==> config.mk <==
export PLATFORM = ihp-sg13g2
export DESIGN_NAME = id_ex_stage_flat
export DESIGN_NICKNAME = d
export VERILOG_FILES = /design/src/rtl/mips_pkg.sv /design/src/rtl/id_ex_stage_if.sv /design/src/rtl/fwd_mux.sv /design/src/rtl/id_ex_stage.sv /design/src/flat_wrapper.sv
export SDC_FILE = /design/constraint.sdc
export NUM_CORES = 1
export LEC_CHECK = 0
export ABC_AREA = 1
export ABC_CLOCK_PERIOD_IN_PS = 3600
export BUFFER_PORTS_ARGS = -buffer_cell sg13g2_buf_2
export CORE_ASPECT_RATIO = 1.75
export CORE_UTILIZATION = 53
export CTS_CLUSTER_SIZE = 5
export DETAILED_ROUTE_END_ITERATION = 7
export PLACE_DENSITY = 0.95
export SYNTH_ARGS = -nofsm -noshare
export SYNTH_HDL_FRONTEND = slang
export SYNTH_SLANG_ARGS = --single-unit
==> constraint.sdc <==
create_clock -name clk -period 3.6 [get_ports clk]
set_input_delay 0.9 -clock clk [delete_from_list [all_inputs] [get_ports clk]]
set_output_delay 0.9 -clock clk [all_outputs]
set_load 0.005 [all_outputs]
==> src/rtl/mips_pkg.sv <==
// Shared types and constants for the MIPS pipeline slice: register and data
// widths, ALU function codes, forwarding-source encoding, the ID/EX slot
// layout and the forwarding match helper.
package mips_pkg;

  localparam int REG_W   = 5;
  localparam int DATA_W  = 32;
  localparam int ALU_F_W = 4;

  localparam logic [ALU_F_W-1:0] ALU_ADD  = 4'b0000;
  localparam logic [ALU_F_W-1:0] ALU_SUB  = 4'b0001;
  localparam logic [ALU_F_W-1:0] ALU_AND  = 4'b0010;
  localparam logic [ALU_F_W-1:0] ALU_OR   = 4'b0011;
  localparam logic [ALU_F_W-1:0] ALU_XOR  = 4'b0100;
  localparam logic [ALU_F_W-1:0] ALU_NOR  = 4'b0101;
  localparam logic [ALU_F_W-1:0] ALU_SLT  = 4'b0110;
  localparam logic [ALU_F_W-1:0] ALU_SLTU = 4'b0111;
  localparam logic [ALU_F_W-1:0] ALU_SLL  = 4'b1000;
  localparam logic [ALU_F_W-1:0] ALU_SRL  = 4'b1001;
  localparam logic [ALU_F_W-1:0] ALU_SRA  = 4'b1010;
  localparam logic [ALU_F_W-1:0] ALU_SLLV = 4'b1011;
  localparam logic [ALU_F_W-1:0] ALU_SRLV = 4'b1100;
  localparam logic [ALU_F_W-1:0] ALU_SRAV = 4'b1101;
  localparam logic [ALU_F_W-1:0] ALU_LUI  = 4'b1110;

  typedef enum logic [1:0] {
    FWD_NONE  = 2'd0,
    FWD_EXMEM = 2'd1,
    FWD_MEMWB = 2'd2
  } fwd_sel_t;

  // Contents of the EX slot held between ID and EX.
  typedef struct packed {
    logic                valid;
    logic [REG_W-1:0]    rs;
    logic [REG_W-1:0]    rt;
    logic [REG_W-1:0]    rd;
    logic [REG_W-1:0]    shamt;
    logic [ALU_F_W-1:0]  f;
    logic                alu_src;
    logic                reg_write;
    logic                mem_read;
    logic                mem_write;
    logic [DATA_W-1:0]   rs_data;
    logic [DATA_W-1:0]   rt_data;
    logic [DATA_W-1:0]   imm;
  } ex_slot_t;

  // True when a writing stage targets src; $0 is never a producer.
  function automatic logic src_match(input logic we,
                                     input logic [REG_W-1:0] rd,
                                     input logic [REG_W-1:0] src);
    return we && (rd != {REG_W{1'b0}}) && (rd == src);
  endfunction

endpackage

==> src/rtl/id_ex_stage_if.sv <==
// ID -> ID/EX handshake bundle: decoded operands, control and valid/ready.
interface id_ex_stage_if;
  import mips_pkg::*;

  logic               valid;
  logic               ready;
  logic [DATA_W-1:0]  rs_data;
  logic [DATA_W-1:0]  rt_data;
  logic [DATA_W-1:0]  imm;
  logic [REG_W-1:0]   rs;
  logic [REG_W-1:0]   rt;
  logic [REG_W-1:0]   rd;
  logic [REG_W-1:0]   shamt;
  logic [ALU_F_W-1:0] alu_f;
  logic               alu_src;
  logic               reg_write;
  logic               mem_read;
  logic               mem_write;

  modport master (
    output valid, rs_data, rt_data, imm, rs, rt, rd, shamt, alu_f,
           alu_src, reg_write, mem_read, mem_write,
    input  ready
  );

  modport slave (
    input  valid, rs_data, rt_data, imm, rs, rt, rd, shamt, alu_f,
           alu_src, reg_write, mem_read, mem_write,
    output ready
  );

endinterface

==> src/rtl/fwd_mux.sv <==
// Per-operand forwarding mux: compares a source register number against the
// EX/MEM and MEM/WB writers and selects the newest value. Without forwarding
// the same comparator doubles as the RAW hazard detector in id_ex_stage.
module fwd_mux
  import mips_pkg::*;
(
  input  logic [REG_W-1:0]  src,
  input  logic [DATA_W-1:0] reg_data,
  input  logic              exmem_we,
  input  logic [REG_W-1:0]  exmem_rd,
  input  logic [DATA_W-1:0] exmem_data,
  input  logic              memwb_we,
  input  logic [REG_W-1:0]  memwb_rd,
  input  logic [DATA_W-1:0] memwb_data,
  output logic [DATA_W-1:0] data,
  output fwd_sel_t          sel
);

  // Source select; the younger EX/MEM result wins over MEM/WB.
  always_comb begin
    sel = FWD_NONE;
    if (src_match(exmem_we, exmem_rd, src)) begin
      sel = FWD_EXMEM;
    end else if (src_match(memwb_we, memwb_rd, src)) begin
      sel = FWD_MEMWB;
    end else begin
      sel = FWD_NONE;
    end
  end

  // Data steering driven by the select.
  always_comb begin
    data = reg_data;
    case (sel)
      FWD_EXMEM: data = exmem_data;
      FWD_MEMWB: data = memwb_data;
      default:   data = reg_data;
    endcase
  end

endmodule

==> src/rtl/id_ex_stage.sv <==
// ID/EX pipeline stage: registers the decoded instruction, forwards EX/MEM
// and MEM/WB results into the ALU operands and interlocks on load-use.
// Optional feature macro: ID_EX_FORWARD_EN. When undefined, forwarding is
// removed and the stage stalls on any RAW hazard against EX or EX/MEM.
module id_ex_stage
  import mips_pkg::*;
(
  input  logic               clk,
  input  logic               rst_n,
  id_ex_stage_if.slave       id_bus,
  input  logic               flush,
  input  logic               freeze,
  input  logic               exmem_reg_write,
  input  logic [REG_W-1:0]   exmem_rd,
  input  logic [DATA_W-1:0]  exmem_result,
  input  logic               memwb_reg_write,
  input  logic [REG_W-1:0]   memwb_rd,
  input  logic [DATA_W-1:0]  memwb_result,
  output logic [DATA_W-1:0]  alu_a,
  output logic [DATA_W-1:0]  alu_b,
  output logic [ALU_F_W-1:0] alu_f,
  output logic [REG_W-1:0]   alu_shamt,
  output logic               ex_valid,
  output logic [REG_W-1:0]   ex_rd,
  output logic               ex_reg_write,
  output logic               ex_mem_read,
  output logic               ex_mem_write,
  output logic [DATA_W-1:0]  ex_store_data,
  output logic               load_use_stall
);

  ex_slot_t          slot_r;
  logic              stall_s;
  logic [DATA_W-1:0] rs_fwd_s;
  logic [DATA_W-1:0] rt_fwd_s;

`ifdef ID_EX_FORWARD_EN
  fwd_sel_t rs_sel_s;
  fwd_sel_t rt_sel_s;
  logic     unused_fwd_sel_s;

  fwd_mux u_fwd_rs (
    .src        (slot_r.rs),
    .reg_data   (slot_r.rs_data),
    .exmem_we   (exmem_reg_write),
    .exmem_rd   (exmem_rd),
    .exmem_data (exmem_result),
    .memwb_we   (memwb_reg_write),
    .memwb_rd   (memwb_rd),
    .memwb_data (memwb_result),
    .data       (rs_fwd_s),
    .sel        (rs_sel_s)
  );

  fwd_mux u_fwd_rt (
    .src        (slot_r.rt),
    .reg_data   (slot_r.rt_data),
    .exmem_we   (exmem_reg_write),
    .exmem_rd   (exmem_rd),
    .exmem_data (exmem_result),
    .memwb_we   (memwb_reg_write),
    .memwb_rd   (memwb_rd),
    .memwb_data (memwb_result),
    .data       (rt_fwd_s),
    .sel        (rt_sel_s)
  );

  assign unused_fwd_sel_s = ^{rs_sel_s, rt_sel_s};

  // Load-use: a load in EX cannot feed the instruction waiting in ID.
  always_comb begin
    stall_s = id_bus.valid && slot_r.valid && slot_r.mem_read &&
              (slot_r.rd != 5'd0) &&
              ((slot_r.rd == id_bus.rs) || (slot_r.rd == id_bus.rt));
  end
`else
  fwd_sel_t          rs_haz_sel_s;
  fwd_sel_t          rt_haz_sel_s;
  logic [DATA_W-1:0] rs_haz_data_s;
  logic [DATA_W-1:0] rt_haz_data_s;
  logic              unused_nofwd_s;

  // The EX slot and EX/MEM are the in-flight writers; MEM/WB is covered by
  // the register file writing before it is read.
  fwd_mux u_haz_rs (
    .src        (id_bus.rs),
    .reg_data   (32'h0000_0000),
    .exmem_we   (slot_r.valid & slot_r.reg_write),
    .exmem_rd   (slot_r.rd),
    .exmem_data (32'h0000_0000),
    .memwb_we   (exmem_reg_write),
    .memwb_rd   (exmem_rd),
    .memwb_data (32'h0000_0000),
    .data       (rs_haz_data_s),
    .sel        (rs_haz_sel_s)
  );

  fwd_mux u_haz_rt (
    .src        (id_bus.rt),
    .reg_data   (32'h0000_0000),
    .exmem_we   (slot_r.valid & slot_r.reg_write),
    .exmem_rd   (slot_r.rd),
    .exmem_data (32'h0000_0000),
    .memwb_we   (exmem_reg_write),
    .memwb_rd   (exmem_rd),
    .memwb_data (32'h0000_0000),
    .data       (rt_haz_data_s),
    .sel        (rt_haz_sel_s)
  );

  assign rs_fwd_s = slot_r.rs_data;
  assign rt_fwd_s = slot_r.rt_data;
  assign unused_nofwd_s = ^{rs_haz_data_s, rt_haz_data_s, exmem_result,
                            memwb_reg_write, memwb_rd, memwb_result,
                            slot_r.rs, slot_r.rt};

  // Any RAW hazard against an in-flight writer holds ID until it retires.
  always_comb begin
    stall_s = id_bus.valid &&
              ((rs_haz_sel_s != FWD_NONE) || (rt_haz_sel_s != FWD_NONE));
  end
`endif

  // Stage register: freeze holds, flush/stall/idle drain, else capture ID.
  always_ff @(posedge clk or negedge rst_n) begin
    if (!rst_n) begin
      slot_r <= '0;
    end else if (freeze) begin
      slot_r <= slot_r;
    end else if (flush || stall_s || !id_bus.valid) begin
      slot_r.valid     <= 1'b0;
      slot_r.reg_write <= 1'b0;
      slot_r.mem_read  <= 1'b0;
      slot_r.mem_write <= 1'b0;
    end else begin
      slot_r <= '{valid:     1'b1,
                  rs:        id_bus.rs,
                  rt:        id_bus.rt,
                  rd:        id_bus.rd,
                  shamt:     id_bus.shamt,
                  f:         id_bus.alu_f,
                  alu_src:   id_bus.alu_src,
                  reg_write: id_bus.reg_write,
                  mem_read:  id_bus.mem_read,
                  mem_write: id_bus.mem_write,
                  rs_data:   id_bus.rs_data,
                  rt_data:   id_bus.rt_data,
                  imm:       id_bus.imm};
    end
  end

  // ALU operands and EX control; control is gated so a bubble never writes.
  always_comb begin
    alu_a          = rs_fwd_s;
    alu_b          = slot_r.alu_src ? slot_r.imm : rt_fwd_s;
    alu_f          = slot_r.f;
    alu_shamt      = slot_r.shamt;
    ex_store_data  = rt_fwd_s;
    ex_valid       = slot_r.valid;
    ex_rd          = slot_r.valid ? slot_r.rd : 5'd0;
    ex_reg_write   = slot_r.valid & slot_r.reg_write;
    ex_mem_read    = slot_r.valid & slot_r.mem_read;
    ex_mem_write   = slot_r.valid & slot_r.mem_write;
    load_use_stall = stall_s;
    id_bus.ready   = !freeze && !stall_s;
  end

endmodule

==> src/flat_wrapper.sv <==
// flat-port wrapper written by rule: the top's interface ports become plain ports
module id_ex_stage_flat import mips_pkg::*;
  (clk, rst_n, flush, freeze, exmem_reg_write, exmem_rd, exmem_result, memwb_reg_write, memwb_rd, memwb_result, alu_a, alu_b, alu_f, alu_shamt, ex_valid, ex_rd, ex_reg_write, ex_mem_read, ex_mem_write, ex_store_data, load_use_stall, id_bus_valid, id_bus_rs_data, id_bus_rt_data, id_bus_imm, id_bus_rs, id_bus_rt, id_bus_rd, id_bus_shamt, id_bus_alu_f, id_bus_alu_src, id_bus_reg_write, id_bus_mem_read, id_bus_mem_write, id_bus_ready);
  id_ex_stage_if id_bus_i ();
  input  logic clk;
  input  logic rst_n;
  input  logic flush;
  input  logic freeze;
  input  logic exmem_reg_write;
  input  logic [REG_W-1:0] exmem_rd;
  input  logic [DATA_W-1:0] exmem_result;
  input  logic memwb_reg_write;
  input  logic [REG_W-1:0] memwb_rd;
  input  logic [DATA_W-1:0] memwb_result;
  output logic [DATA_W-1:0] alu_a;
  output logic [DATA_W-1:0] alu_b;
  output logic [ALU_F_W-1:0] alu_f;
  output logic [REG_W-1:0] alu_shamt;
  output logic ex_valid;
  output logic [REG_W-1:0] ex_rd;
  output logic ex_reg_write;
  output logic ex_mem_read;
  output logic ex_mem_write;
  output logic [DATA_W-1:0] ex_store_data;
  output logic load_use_stall;
  input wire logic [$bits(id_bus_i.valid)-1:0] id_bus_valid;
  input wire logic [$bits(id_bus_i.rs_data)-1:0] id_bus_rs_data;
  input wire logic [$bits(id_bus_i.rt_data)-1:0] id_bus_rt_data;
  input wire logic [$bits(id_bus_i.imm)-1:0] id_bus_imm;
  input wire logic [$bits(id_bus_i.rs)-1:0] id_bus_rs;
  input wire logic [$bits(id_bus_i.rt)-1:0] id_bus_rt;
  input wire logic [$bits(id_bus_i.rd)-1:0] id_bus_rd;
  input wire logic [$bits(id_bus_i.shamt)-1:0] id_bus_shamt;
  input wire logic [$bits(id_bus_i.alu_f)-1:0] id_bus_alu_f;
  input wire logic [$bits(id_bus_i.alu_src)-1:0] id_bus_alu_src;
  input wire logic [$bits(id_bus_i.reg_write)-1:0] id_bus_reg_write;
  input wire logic [$bits(id_bus_i.mem_read)-1:0] id_bus_mem_read;
  input wire logic [$bits(id_bus_i.mem_write)-1:0] id_bus_mem_write;
  output wire logic [$bits(id_bus_i.ready)-1:0] id_bus_ready;
  assign id_bus_i.valid = id_bus_valid;
  assign id_bus_i.rs_data = id_bus_rs_data;
  assign id_bus_i.rt_data = id_bus_rt_data;
  assign id_bus_i.imm = id_bus_imm;
  assign id_bus_i.rs = id_bus_rs;
  assign id_bus_i.rt = id_bus_rt;
  assign id_bus_i.rd = id_bus_rd;
  assign id_bus_i.shamt = id_bus_shamt;
  assign id_bus_i.alu_f = id_bus_alu_f;
  assign id_bus_i.alu_src = id_bus_alu_src;
  assign id_bus_i.reg_write = id_bus_reg_write;
  assign id_bus_i.mem_read = id_bus_mem_read;
  assign id_bus_i.mem_write = id_bus_mem_write;
  assign id_bus_ready = id_bus_i.ready;
  id_ex_stage u_core (.clk(clk), .rst_n(rst_n), .id_bus(id_bus_i), .flush(flush), .freeze(freeze), .exmem_reg_write(exmem_reg_write), .exmem_rd(exmem_rd), .exmem_result(exmem_result), .memwb_reg_write(memwb_reg_write), .memwb_rd(memwb_rd), .memwb_result(memwb_result), .alu_a(alu_a), .alu_b(alu_b), .alu_f(alu_f), .alu_shamt(alu_shamt), .ex_valid(ex_valid), .ex_rd(ex_rd), .ex_reg_write(ex_reg_write), .ex_mem_read(ex_mem_read), .ex_mem_write(ex_mem_write), .ex_store_data(ex_store_data), .load_use_stall(load_use_stall));
endmodule
; ---- Word-level counts from Yosys, hierarchy flattened
; Index checks and enable logic that the tools add are counted.
[word_totals]
wordCells = 47
in_bits = 205
out_inout_bits = 116
reg_bits = 115
[classes]
eq_ne = 4
bitwise = 5
n_reduce_logical = 19
mux = 8
[ops]
columns = op, count
row1 = 2-to-1 mux 32 bit, 1
row2 = == test 5 bit, 4
row3 = nonzero test 5 bit, 2
row4 = logical AND 1 bit, 8
row5 = 2-to-1 mux 2 bit, 4
row6 = 2-to-1 mux 5 bit, 1
row7 = nonzero test 2 bit, 2
row8 = AND 1 bit, 3
row9 = logical NOT 1 bit, 3
row10 = logical OR 1 bit, 3
row11 = 2-to-1 mux 3 bit, 1
row12 = inverter 1 bit, 2
row13 = AND reduction 2 bit, 1
row14 = 2-to-1 mux 1 bit, 1

; ---- Longest topological paths before layout
; Gate-level depths: netlist of the first run.
[logic_depth]
word_depth = 12
depth_mapped = 13
mapped_depth_nobuf = 9

; ---- Cells and area by module
; Synthesis of the first run repeated with hierarchy kept, for this count alone.
[unflattened]
hier_cells = 1015
hier_area_um2 = 14281.1
[modules_own_cells]
columns = module, area_per_inst_um2, cells_each, seq_area_each_um2, n_inst
row1 = id_ex_stage, 10851.9, 633, 5633.7, 1
row2 = fwd_mux, 1714.6, 191, 0.0, 2

; ---- Least setup slack after synthesis of the first run
; No wires, ideal clock.
[synth_path]
path_kind = input to output
start = in id_bus_rs[0]
end = out id_bus_ready
t_required_ns = 2.700
path_stages = 10
arrival_time_ns = 1.550
path_slack_ns = 1.150
path_buffers = 2
path_cell_list = xnor2_1 > nand2_1 > nor2_1 > nand2_1 > nand2_1 > nand2_2 > buf_8 > buf_4 > a21oi_1 > nor2_1
[synth_via]
elab_chain_cells = 9
elab_cells_between_ends = 11
cone_classes = eq/ne (2) / mux (2) / reduce/logical (7)
[synth_lines]
columns = item, line_no
row1 = "start, declared", flat_wrapper.sv:30  ; input wire logic [$bits(id_bus_i.rs)-1:0] id_bus_rs;
row2 = == test 5 bit, mips_pkg.sv:53  ; return we && (rd != {REG_W{1'b0}}) && (rd == src);
row3 = logical AND 1 bit, mips_pkg.sv:53
row4 = 2-to-1 mux 2 bit, fwd_mux.sv:24  ; end else if (src_match(memwb_we, memwb_rd, src)) begin
row5 = 2-to-1 mux 2 bit (*), fwd_mux.sv:22  ; if (src_match(exmem_we, exmem_rd, src)) begin
row6 = nonzero test 2 bit (*), id_ex_stage.sv:120  ; ((rs_haz_sel_s != FWD_NONE) || (rt_haz_sel_s != FWD_NONE));
row7 = logical OR 1 bit (*), id_ex_stage.sv:120
row8 = logical AND 1 bit (*), id_ex_stage.sv:119  ; stall_s = id_bus.valid &&
row9 = net load_use_stall, flat_wrapper.sv:25  ; output logic load_use_stall;
row10 = logical NOT 1 bit (*), id_ex_stage.sv:165  ; id_bus.ready = !freeze && !stall_s;
row11 = logical AND 1 bit (*), id_ex_stage.sv:165
row12 = "end, declared", flat_wrapper.sv:39  ; output wire logic [$bits(id_bus_i.ready)-1:0] id_bus_ready;
; Mark *: on every way through the listed nets, which the timed path passes. The rest lies on a longest branch.

; ---- Final worst setup path of the first run
[layout_path]
start = in id_bus_rt[2]
end = out id_bus_ready
[layout_via]
elab_chain_cells = 9
elab_cells_between_ends = 11
cone_classes = eq/ne (2) / mux (2) / reduce/logical (7)
[layout_lines]
columns = item, line_no
row1 = "start, declared", flat_wrapper.sv:31  ; input wire logic [$bits(id_bus_i.rt)-1:0] id_bus_rt;
row2 = == test 5 bit, mips_pkg.sv:53
row3 = logical AND 1 bit, mips_pkg.sv:53
row4 = 2-to-1 mux 2 bit, fwd_mux.sv:24
row5 = 2-to-1 mux 2 bit (*), fwd_mux.sv:22
row6 = nonzero test 2 bit (*), id_ex_stage.sv:120
row7 = logical OR 1 bit (*), id_ex_stage.sv:120
row8 = logical AND 1 bit (*), id_ex_stage.sv:119
row9 = logical NOT 1 bit (*), id_ex_stage.sv:165
row10 = logical AND 1 bit (*), id_ex_stage.sv:165
; Mark *: on every way between the ends. The rest lies on a longest branch, timed or not.

==> results.py, run 1 <==
metrics = {
    "run_status": {
        "status": "complete, but fails checks",
        "violations": "max-fanout violations",
    },
    "clock_network": {
        "cts_setup_buffers": 0,
        "cts_root_buffer": "buf_8",
        "cts.hold.buffers_added": 0,
        "cts_tree": "done",
        "ctsHtreeMaxLevel": 5,
        "cts.reportedPaths.clkPinSlew_ps": 20,
        "clock_latency_ps": 360,
        "clock-sinks": 115,
        "clockBufferDepth": 3,
        "cts_inserted_buffers": 49,
        "cts.repair.resized": 0,
    },
    "timing": {
        "final.period_utilization_pct": 73.1,
        "worst_pin_slew_ps": 499,
        "slew-limit-headroom_pct": 80.1,
        "rsz0062_at_grt": "no",
        "period_needed_ps": 2630,
        "hold_violations": 0,
        "fanout_violations": 1,
        "drv_slew": 0,
        "max_freq_mhz": 380,
        "setup_viol": 0,
        "skew_ps": 7.43,
        "setup_tns_ps": 0,
    },
    "worst_setup_path": {
        "critPathSlowestCell": "a21oi_1",
        "crit_buf_inv": 2,
        "cp_max_fo": 5,
        "rrSetupSlack_ps": 1710,
        "crit_family": "simple AND/OR/NAND/NOR gates",
        "arrival_ps": 1730,
        "crit_top_cell": "nand2_1",
        "end_kind": "output port",
        "reg2reg_from": "u_core.slot_r[111]$_DFFE_PN0P_",
        "cp_num_cells": 10,
        "reg2reg_depth": 13,
        "startpoint_type": "input pin",
        "path_class": "in -> out",
        "crit_start": "id_bus_rt[2]",
        "cp_data_required_time_ps": 2700,
        "cpPeakStageDelay_ps": 160,
        "crit_path_cell_trace": "buf_2 > xnor2_1 > nand2_1 > nor2_1 > nand2_1 > nand2_1 > nand2_2 > a21oi_1 > nor2_1 > buf_2",
        "cp-endpoint": "id_bus_ready",
        "regToRegEndpoint": "u_core.ex_store_data[24]$_DFFE_PN0P_",
    },
    "placed_design": {
        "gp_congestion": 0.575,
        "io_buffers": 250,
        "dp_hpwl_microns": 22000,
        "placed_cells": 907,
        "dpl_cell_area_sq_um": 13000,
    },
    "floorplanning": {
        "tap_cells": 0,
        "ios": 321,
        "initial_core_util_pct": 53.8,
        "row_count": 51,
        "die-area_sq_um": 33500,
        "die_h_microns": 229,
        "coreArea_sq_um": 21300,
        "die_x_microns": 146,
    },
    "yosys": {
        "netlist_area_sq_um": 11400,
        "synthCells": 689,
        "synth_nets": 894,
        "syn_area_per_cell_sq_um": 16.6,
        "ys_seq_area_share_pct": 49.2,
        "synth_seq_cells": 115,
        "yosys_warnings": 1,
        "ys_types": 17,
    },
    "route": {
        "metal4_length_microns": 1410,
        "drc": 0,
        "wl_metal3_microns": 11100,
        "vias": 5807,
        "wl_microns": 28200,
        "drt_pre_antenna_iters": 5,
        "wl_metal2_microns": 15700,
        "wl_per_cell_microns": 29.1,
        "drtIter0Drc": 520,
        "ant_nets": 0,
        "viasPerCell": 5.99,
    },
    "global_routing": {
        "grt_overflow_total": 0,
        "antenna_found_initial": 0,
        "grt_use_total_pct": 11.4,
        "grt_pass1_vias": 5759,
        "grt_pass1_wl_microns": 42400,
        "grt_start_max_net_pins": 17,
    },
    "pwr": {
        "p_switching_w": 0.000887,
        "power_leakage_nw": 538,
        "cell_internal_pwr_w": 0.00365,
        "combPwrFrac_pct": 12.8,
        "swShare_pct": 19.6,
        "ir_worst_vdd_mv": 11.4,
        "power_density_nw_per_um2": 310,
        "pwr-share-seq_pct": 46.5,
        "clockPowerShare_pct": 40.6,
    },
    "worst_hold_path": {
        "hold_class": "reg -> reg",
    },
    "final_layout": {
        "final_cell_mix": "252 x buf_2, 171 x nand2_1, 115 x dfrbpq_1",
        "drive_gt1_share_pct": 39.4,
        "stdcell_area_sq_um": 14600,
        "stdcell_count": 969,
        "diodes": 0,
        "layout_commonest_cell": "buf_2",
        "syn_to_final_growth_pct": 27.6,
        "finish.utilization_pct": 68.6,
        "nets": 1163,
    },
    "job": {
        "max_cap_violations": 0,
    },
}
## cells in the mapped netlist
cell type | n | area share (%)
buf_4 | 4 | 0.51
dfrbpq_1 | 115 | 49
nand3_1 | 1 | 0.079
inv_1 | 10 | 0.48
buf_1 | 104 | 6.6
buf_16 | 9 | 3.6
buf_8 | 4 | 0.82
xor2_1 | 6 | 0.76
nand2_1 | 171 | 11
xnor2_1 | 14 | 1.8
buf_2 | 9 | 0.71
mux2_1 | 32 | 5.1
nand2_2 | 81 | 7.7
a21oi_1 | 3 | 0.24
nand4_1 | 114 | 11
nor2_1 | 9 | 0.57
nor3_1 | 3 | 0.24
## worst register-to-register path: cells and delay by family, from the launching register on
kind | cells | stage delay, ps
xor+xnor | 1 | 140
buf+inv | 5 | 920
flops | 1 | 220
simple gates | 7 | 510
## metal layers
layer   GRT usage [%]  vias up  share of wire, %
Metal1              -     2886                 -
Metal2           32.5     2682                56
Metal3           15.2      237                39
Metal4          0.265        2               5.0
Metal5              0        -             0.032
## power groups by stage
stage	Combinational (W)	Sequential [W]	Clock, W
6_report	0.000583	0.00211	0.00184
5_1_grt	0.000639	0.00213	0.00193
4_1_cts	0.000588	0.00211	0.00185
3_5_place_dp	0.000579	0.00212	0
3_3_place_gp	0.000560	0.00211	0
2_1_floorplan	0.000349	0.00208	0
## per-stage QoR
stage	setup WS (ps)	hold WS (ps)	power, W
6_report	970	291	0.00454
4_1_cts	988	291	0.00455
3_5_place_dp	927	284	0.00270
3_3_place_gp	911	281	0.00267
2_1_floorplan	1150	265	0.00243
5_1_grt	888	299	0.00469
## cell type report
class | instances | area (sq um)
Timing Repair Buffer | 348 | 2980
Clock buffer | 49 | 1500
Inverter | 10 | 54.4
Multi-Input combinational cell | 434 | 4360
Sequential cell | 115 | 5630
Fill cell | 962 | 6670
Clock inverter | 13 | 70.8
## state kept, by name, indices dropped and copies added, names as in the netlist
signal / flops
u_core.alu_shamt: 5
u_core.alu_a: 32
u_core.ex_valid: 1
u_core.slot_r: 41
u_core.ex_store_data: 32
u_core.alu_f: 4
## kinds of logic after synthesis
kind of cell              share of synthesized area [%]
buffers and inverters                              12.7
DFF                                                49.2
and+or+nand+nor                                    30.3
muxes                                              5.07
AOI/OAI and AO/OA                                 0.238
xor gates and xnor gates                           2.54
## how the worst min path moves through the flow
stage / endpoint / cells past startpoint / from
2_1_floorplan: u_core.slot_r[98]$_DFFE_PN0N_ / 2 / u_core.slot_r[98]$_DFFE_PN0N_
3_3_place_gp: u_core.alu_a[8]$_DFFE_PN0P_ / 2 / u_core.alu_a[8]$_DFFE_PN0P_
3_5_place_dp: u_core.slot_r[26]$_DFFE_PN0P_ / 2 / u_core.slot_r[26]$_DFFE_PN0P_
4_1_cts: u_core.alu_a[29]$_DFFE_PN0P_ / 2 / u_core.alu_a[29]$_DFFE_PN0P_
5_1_grt: u_core.alu_shamt[2]$_DFFE_PN0P_ / 2 / u_core.alu_shamt[2]$_DFFE_PN0P_
6_report: u_core.alu_a[21]$_DFFE_PN0P_ / 2 / u_core.alu_a[21]$_DFFE_PN0P_
Note: power is estimated with default switching activity, not from simulation.
==> inputs of run 2 (changes only) <==
Settings changed: ABC_AREA 1 to 0, ABC_CLOCK_PERIOD_IN_PS 3600 to 2400, CORE_UTILIZATION 53 to 42, PLACE_DENSITY 0.95 to 0.86.
Clock period 3.6 ns to 2.4 ns, I/O delays scaled along.
==> results.py, run 2 <==
metrics = {
    "timing": {
        "skew_ps": 6.63,
        "worst_pin_slew_ps": 280,
        "max_freq_mhz": 485,
        "rsz0062_at_grt": "no",
        "final.period_utilization_pct": 85.9,
        "slew-limit-headroom_pct": 88.8,
        "setup_tns_ps": 0,
        "drv_slew": 0,
        "fanout_violations": 1,
        "period_needed_ps": 2060,
        "hold_violations": 0,
        "whs_ps": 314,
        "setup_viol": 0,
    },
    "floorplanning": {
        "ios": 321,
        "initial_core_util_pct": 42.8,
        "row_count": 53,
        "die_x_microns": 151,
        "tap_cells": 0,
        "die-area_sq_um": 36000,
        "coreArea_sq_um": 23200,
        "die_h_microns": 238,
    },
    "final_layout": {
        "nFillCells": 1143,
        "drive_gt1_share_pct": 46.2,
        "largest_register": "u_core.slot_r",
        "largest_reg_flops": 41,
        "final-seq-area_sq_um": 5630,
        "layout_commonest_cell": "buf_2",
        "final_cell_mix": "254 x buf_2, 137 x mux2_1, 115 x dfrbpq_1",
        "syn_to_final_growth_pct": 32.7,
        "multi_input_area_sq_um": 3270,
        "nets": 873,
        "diodes": 0,
    },
    "clock_network": {
        "cts.repair.resized": 0,
        "cts_inserted_buffers": 49,
        "ctsHtreeMaxLevel": 5,
        "clockBufferDepth": 3,
        "cts_setup_buffers": 0,
        "cts_root_buffer": "buf_8",
        "cts.reportedPaths.clkPinSlew_ps": 20,
        "cts_tree": "done",
        "clock-sinks": 115,
        "cts.hold.buffers_added": 0,
        "clock_latency_ps": 360,
    },
    "yosys": {
        "synth_seq_cells": 115,
        "yosys.area.top_type": "dfrbpq_1",
        "post-synth-top-count-cell": "mux2_1",
        "synth_area_leaders": "dfrbpq_1 57%, mux2_1 25%, buf_1 5.6%, buf_16 2.7%, xor2_1 1.8%",
        "ys_seq_area_share_pct": 56.8,
        "synth_nets": 613,
        "ys.flop_type": "dfrbpq_1",
        "ys_types": 20,
        "synthCells": 408,
        "synth_top_area_share_pct": 56.8,
        "synth_top_cells_by_count": "137 x mux2_1, 115 x dfrbpq_1, 77 x buf_1, 12 x and2_1, 12 x xor2_1",
        "yosys_warnings": 1,
        "netlist_area_sq_um": 9920,
        "syn_area_per_cell_sq_um": 24.3,
    },
    "pwr": {
        "power_leakage_nw": 753,
        "ir_worst_vdd_mv": 5.45,
        "power_density_nw_per_um2": 524,
    },
    "route": {
        "viasPerCell": 5.58,
        "wl_metal3_microns": 10200,
        "metal4_length_microns": 102,
        "wl_per_cell_microns": 33.0,
        "ant_nets": 0,
        "drtIter0Drc": 193,
        "wl_microns": 22400,
        "vias": 3787,
        "drc": 0,
        "drt_pre_antenna_iters": 4,
        "wl_metal2_microns": 12100,
    },
    "worst_setup_path": {
        "startpoint_type": "input pin",
        "path_class": "in -> out",
        "rrSetupSlack_ps": 800,
        "cp_max_fo": 2,
        "end_kind": "output port",
        "regToRegEndpoint": "u_core.alu_f[1]$_DFFE_PN0P_",
        "reg2reg_from": "u_core.slot_r[111]$_DFFE_PN0P_",
        "reg2reg_depth": 9,
        "arrival_ps": 1460,
        "cp_data_required_time_ps": 1800,
    },
    "worst_hold_path": {
        "hold_path.startpoint": "u_core.slot_r[5]$_DFFE_PN0P_",
        "hold_class": "reg -> reg",
        "whs_path_depth": 1,
        "holdPathEnd": "u_core.slot_r[5]$_DFFE_PN0P_",
    },
    "placed_design": {
        "gp_congestion": 0.589,
        "io_buffers": 250,
        "dp_hpwl_microns": 17800,
    },
    "global_routing": {
        "grt_pass1_wl_microns": 33200,
        "antenna_found_initial": 0,
        "grt_pass1_vias": 4234,
        "grt_overflow_total": 0,
        "grt_use_total_pct": 8.27,
        "grt_start_max_net_pins": 17,
    },
    "run_status": {
        "status": "complete, but fails checks",
        "violations": "max-fanout violations",
    },
    "job": {
        "max_cap_violations": 0,
    },
}
## run 2: changes by cell type after synthesis, sizes merged, moves of 7 or more
cell	delta
nand2	-248
nand4	-114
mux2	+111
buf	-39
and2	+12
inv	-9
nor2	-7
## run 2: power breakdown
| group | switching [W] | internal, W | total [W] |
|---|---|---|---|
| registers | 0.000159 | 0.00305 | 0.00321 |
| logic | 0.000344 | 0.000594 | 0.000938 |
| clock network | 0.000770 | 0.00199 | 0.00276 |
| total | 0.00127 | 0.00563 | 0.00690 |
## run 2: worst max-delay path, cell delays in order
cell,delay [ps]
buf_2,70
xor2_1,100
nor3_1,130
nand3_1,120
a221oi_1,170
a21o_1,110
and2_1,90
buf_2,70
## run 2: kinds of logic (layout without fill, tap and decap cells)
family	Yosys count	count (layout)	share of synthesized area, %
multiplexers	143	143	26.3
flip-flops	115	115	56.8
buffers and inverters	92	363	10.2
AND/OR/NAND/NOR	29	29	2.67
XOR/XNOR	20	20	2.93
AO/OA/AOI/OAI	9	9	1.12
## run 2: metrics by stage
stage	area [sq um]	worst slack [ps]	instances	util [%]	power, W
2_1_floorplan	9920	570	408	-	0.00372
3_3_place_gp	11600	350	617	50.0	0.00413
3_5_place_dp	11600	342	617	50.0	0.00417
4_1_cts	13200	342	679	56.8	0.00695
5_1_grt	13200	251	679	56.8	0.00715
6_report	13200	339	679	56.8	0.00690
## run 2: final cells by class
class,instances,area share [%]
clock buffer,49,11.4
clock inverter,13,0.538
inverter,1,0.0414
timing repair buffer,300,20.3
multi-input combinational,201,24.9
sequential,115,42.8
## run 2: worst max path at each step
stage                            start  slack (ps)             end
after global placement    id_bus_rs[4]         350  load_use_stall
after global routing      id_bus_rt[2]         250  load_use_stall
after CTS                 id_bus_rt[2]         340  load_use_stall
after floorplan           id_bus_rt[2]         570  load_use_stall
after detailed placement  id_bus_rt[2]         340  load_use_stall
final                     id_bus_rt[2]         340  load_use_stall
## run 2: routing by layer
layer	share of wire, %	track usage [%]	up-vias
Metal1	-	-	1967
Metal4	0.46	0	2
Metal5	0.0045	0	-
Metal3	45	13.0	31
Metal2	54	20.7	1787
==> inputs of run 3 (changes only) <==
Settings changed: BUFFER_PORTS_ARGS -buffer_cell sg13g2_buf_2 to unset, CORE_ASPECT_RATIO 1.75 to 0.8, CORE_UTILIZATION 42 to 56, DONT_BUFFER_PORTS set to 1, PLACE_DENSITY 0.86 to 0.78.
==> results.py, run 3 (synthesis results as in run 2) <==
metrics = {
    "route": {
        "viasPerCell": 6.84,
        "top_layer_used": "Metal4",
        "vias": 2798,
        "wl_metal3_microns": 9060,
        "metal4_length_microns": 89,
        "drt_pre_antenna_iters": 4,
        "ant_nets": 0,
        "wl_per_cell_microns": 45.3,
        "drc": 0,
        "wl_metal2_microns": 9370,
        "drtIter0Drc": 101,
        "wl_microns": 18500,
    },
    "final_layout": {
        "stdcell_area_sq_um": 10700,
        "largest_reg_flops": 41,
        "layout_commonest_cell": "mux2_1",
        "stdcell_count": 409,
        "final_cell_mix": "137 x mux2_1, 115 x dfrbpq_1, 34 x buf_8",
        "syn_to_final_growth_pct": 8.16,
        "nets": 603,
        "diodes": 0,
        "largest_register": "u_core.slot_r",
        "drive_gt1_share_pct": 14.7,
    },
    "pwr": {
        "power_density_nw_per_um2": 607,
        "pwr-share-seq_pct": 50.0,
        "combPwrFrac_pct": 7.7,
        "clockPowerShare_pct": 42.3,
        "swShare_pct": 17.6,
        "ir_worst_vdd_mv": 3.37,
        "p_switching_w": 0.00115,
        "power_leakage_nw": 519,
        "cell_internal_pwr_w": 0.00537,
    },
    "placed_design": {
        "dpl_cell_area_sq_um": 9150,
        "io_buffers": 0,
        "dp_hpwl_microns": 14100,
        "placed_cells": 347,
        "preCtsSetupSlack_ps": 271,
        "gp_congestion": 0.578,
    },
    "clock_network": {
        "cts_inserted_buffers": 49,
        "clock-sinks": 115,
        "cts_root_buffer": "buf_8",
        "cts.repair.resized": 0,
        "clockBufferDepth": 3,
        "ctsHtreeMaxLevel": 5,
        "cts_setup_buffers": 0,
        "clock_latency_ps": 360,
        "cts.reportedPaths.clkPinSlew_ps": 20,
        "cts_tree": "done",
        "cts.hold.buffers_added": 0,
    },
    "worst_setup_path": {
        "cp_max_fo": 5,
        "path_class": "reg -> out",
        "end_kind": "output port",
        "rrSetupSlack_ps": 630,
        "cp_data_required_time_ps": 1800,
        "startpoint_type": "register",
        "arrival_ps": 1350,
    },
    "global_routing": {
        "grt_pass1_vias": 3157,
        "antenna_found_initial": 0,
        "grt_pass1_wl_microns": 26400,
        "grt_start_max_net_pins": 116,
        "grt_use_total_pct": 8.56,
        "grt_overflow_total": 0,
    },
    "job": {
        "max_cap_violations": 0,
    },
    "floorplanning": {
        "initial_core_util_pct": 57.1,
        "coreArea_sq_um": 17400,
        "die-area_sq_um": 28300,
        "row_count": 31,
        "ios": 321,
        "die_x_microns": 184,
        "die_h_microns": 154,
        "tap_cells": 0,
    },
    "timing": {
        "hold_violations": 0,
        "slew-limit-headroom_pct": 90.1,
        "period_needed_ps": 1950,
        "fanout_violations": 1,
        "fin_ws_ps": 452,
        "whs_ps": 316,
        "final.period_utilization_pct": 81.2,
        "max_freq_mhz": 513,
        "skew_ps": 6.11,
        "setup_viol": 0,
        "rsz0062_at_grt": "no",
        "drv_slew": 0,
        "setup_tns_ps": 0,
        "worst_pin_slew_ps": 249,
    },
    "run_status": {
        "violations": "max-fanout violations",
        "status": "complete, but fails checks",
    },
    "worst_hold_path": {
        "hold_class": "reg -> reg",
    },
}
[run 3: cell count changes in the layout (fill, tap and decap cells not counted), sizes merged]
cell,before,now
buf,349,79
[run 3: layout make-up]
type | instances | area [sq um]
flip-flops and latches | 115 | 5630
clock inverters | 13 | 70.8
multi-input cells | 201 | 3270
clock buffers | 49 | 1500
fillers | 750 | 6660
repair buffers | 30 | 240
inverters | 1 | 5.44
[run 3: critical path, stage by stage, from the launching register on]
cell      delay [ps]
dfrbpq_1         220
xor2_1           120
nor3_1           140
nand3_1          130
a221oi_1         160
a21o_1           110
and2_1           100
[run 3: power groups by stage]
| stage | Sequential (W) | Combinational, W | Clock, W |
|---|---|---|---|
| after floorplan | 0.00316 | 0.000564 | 0 |
| after detailed placement | 0.00327 | 0.000506 | 0 |
| after CTS | 0.00327 | 0.000507 | 0.00278 |
| after global routing | 0.00330 | 0.000542 | 0.00288 |
| final | 0.00326 | 0.000502 | 0.00275 |
| after global placement | 0.00327 | 0.000489 | 0 |
[run 3: path summary, 6_finish.rpt]
check	end	depth (start not counted)	startpoint
max reg2reg	u_core.ex_store_data[30]$_DFFE_PN0P_	10	u_core.slot_r[112]$_DFFE_PN0P_
max in group asynchronous	u_core.ex_store_data[16]$_DFFE_PN0P_	0	rst_n
min	u_core.slot_r[4]$_DFFE_PN0P_	1	u_core.slot_r[4]$_DFFE_PN0P_
max	load_use_stall	6	u_core.slot_r[113]$_DFFE_PN0P_
min in group asynchronous	u_core.alu_a[16]$_DFFE_PN0P_	0	rst_n
min reg2reg	u_core.slot_r[4]$_DFFE_PN0P_	1	u_core.slot_r[4]$_DFFE_PN0P_
[run 3: stage by stage]
step                      total power [W]  utilization [%]
after global routing              0.00673             61.7
after global placement            0.00376             52.6
after CTS                         0.00655             61.7
after floorplan                   0.00372                -
final                             0.00651             61.7
after detailed placement          0.00378             52.6
[run 3: layer usage]
layer   vias to the layer above  GRT usage [%]
Metal5                        -              0
Metal4                        0              0
Metal3                       16           15.0
Metal2                     1361           19.6
Metal1                     1421              -
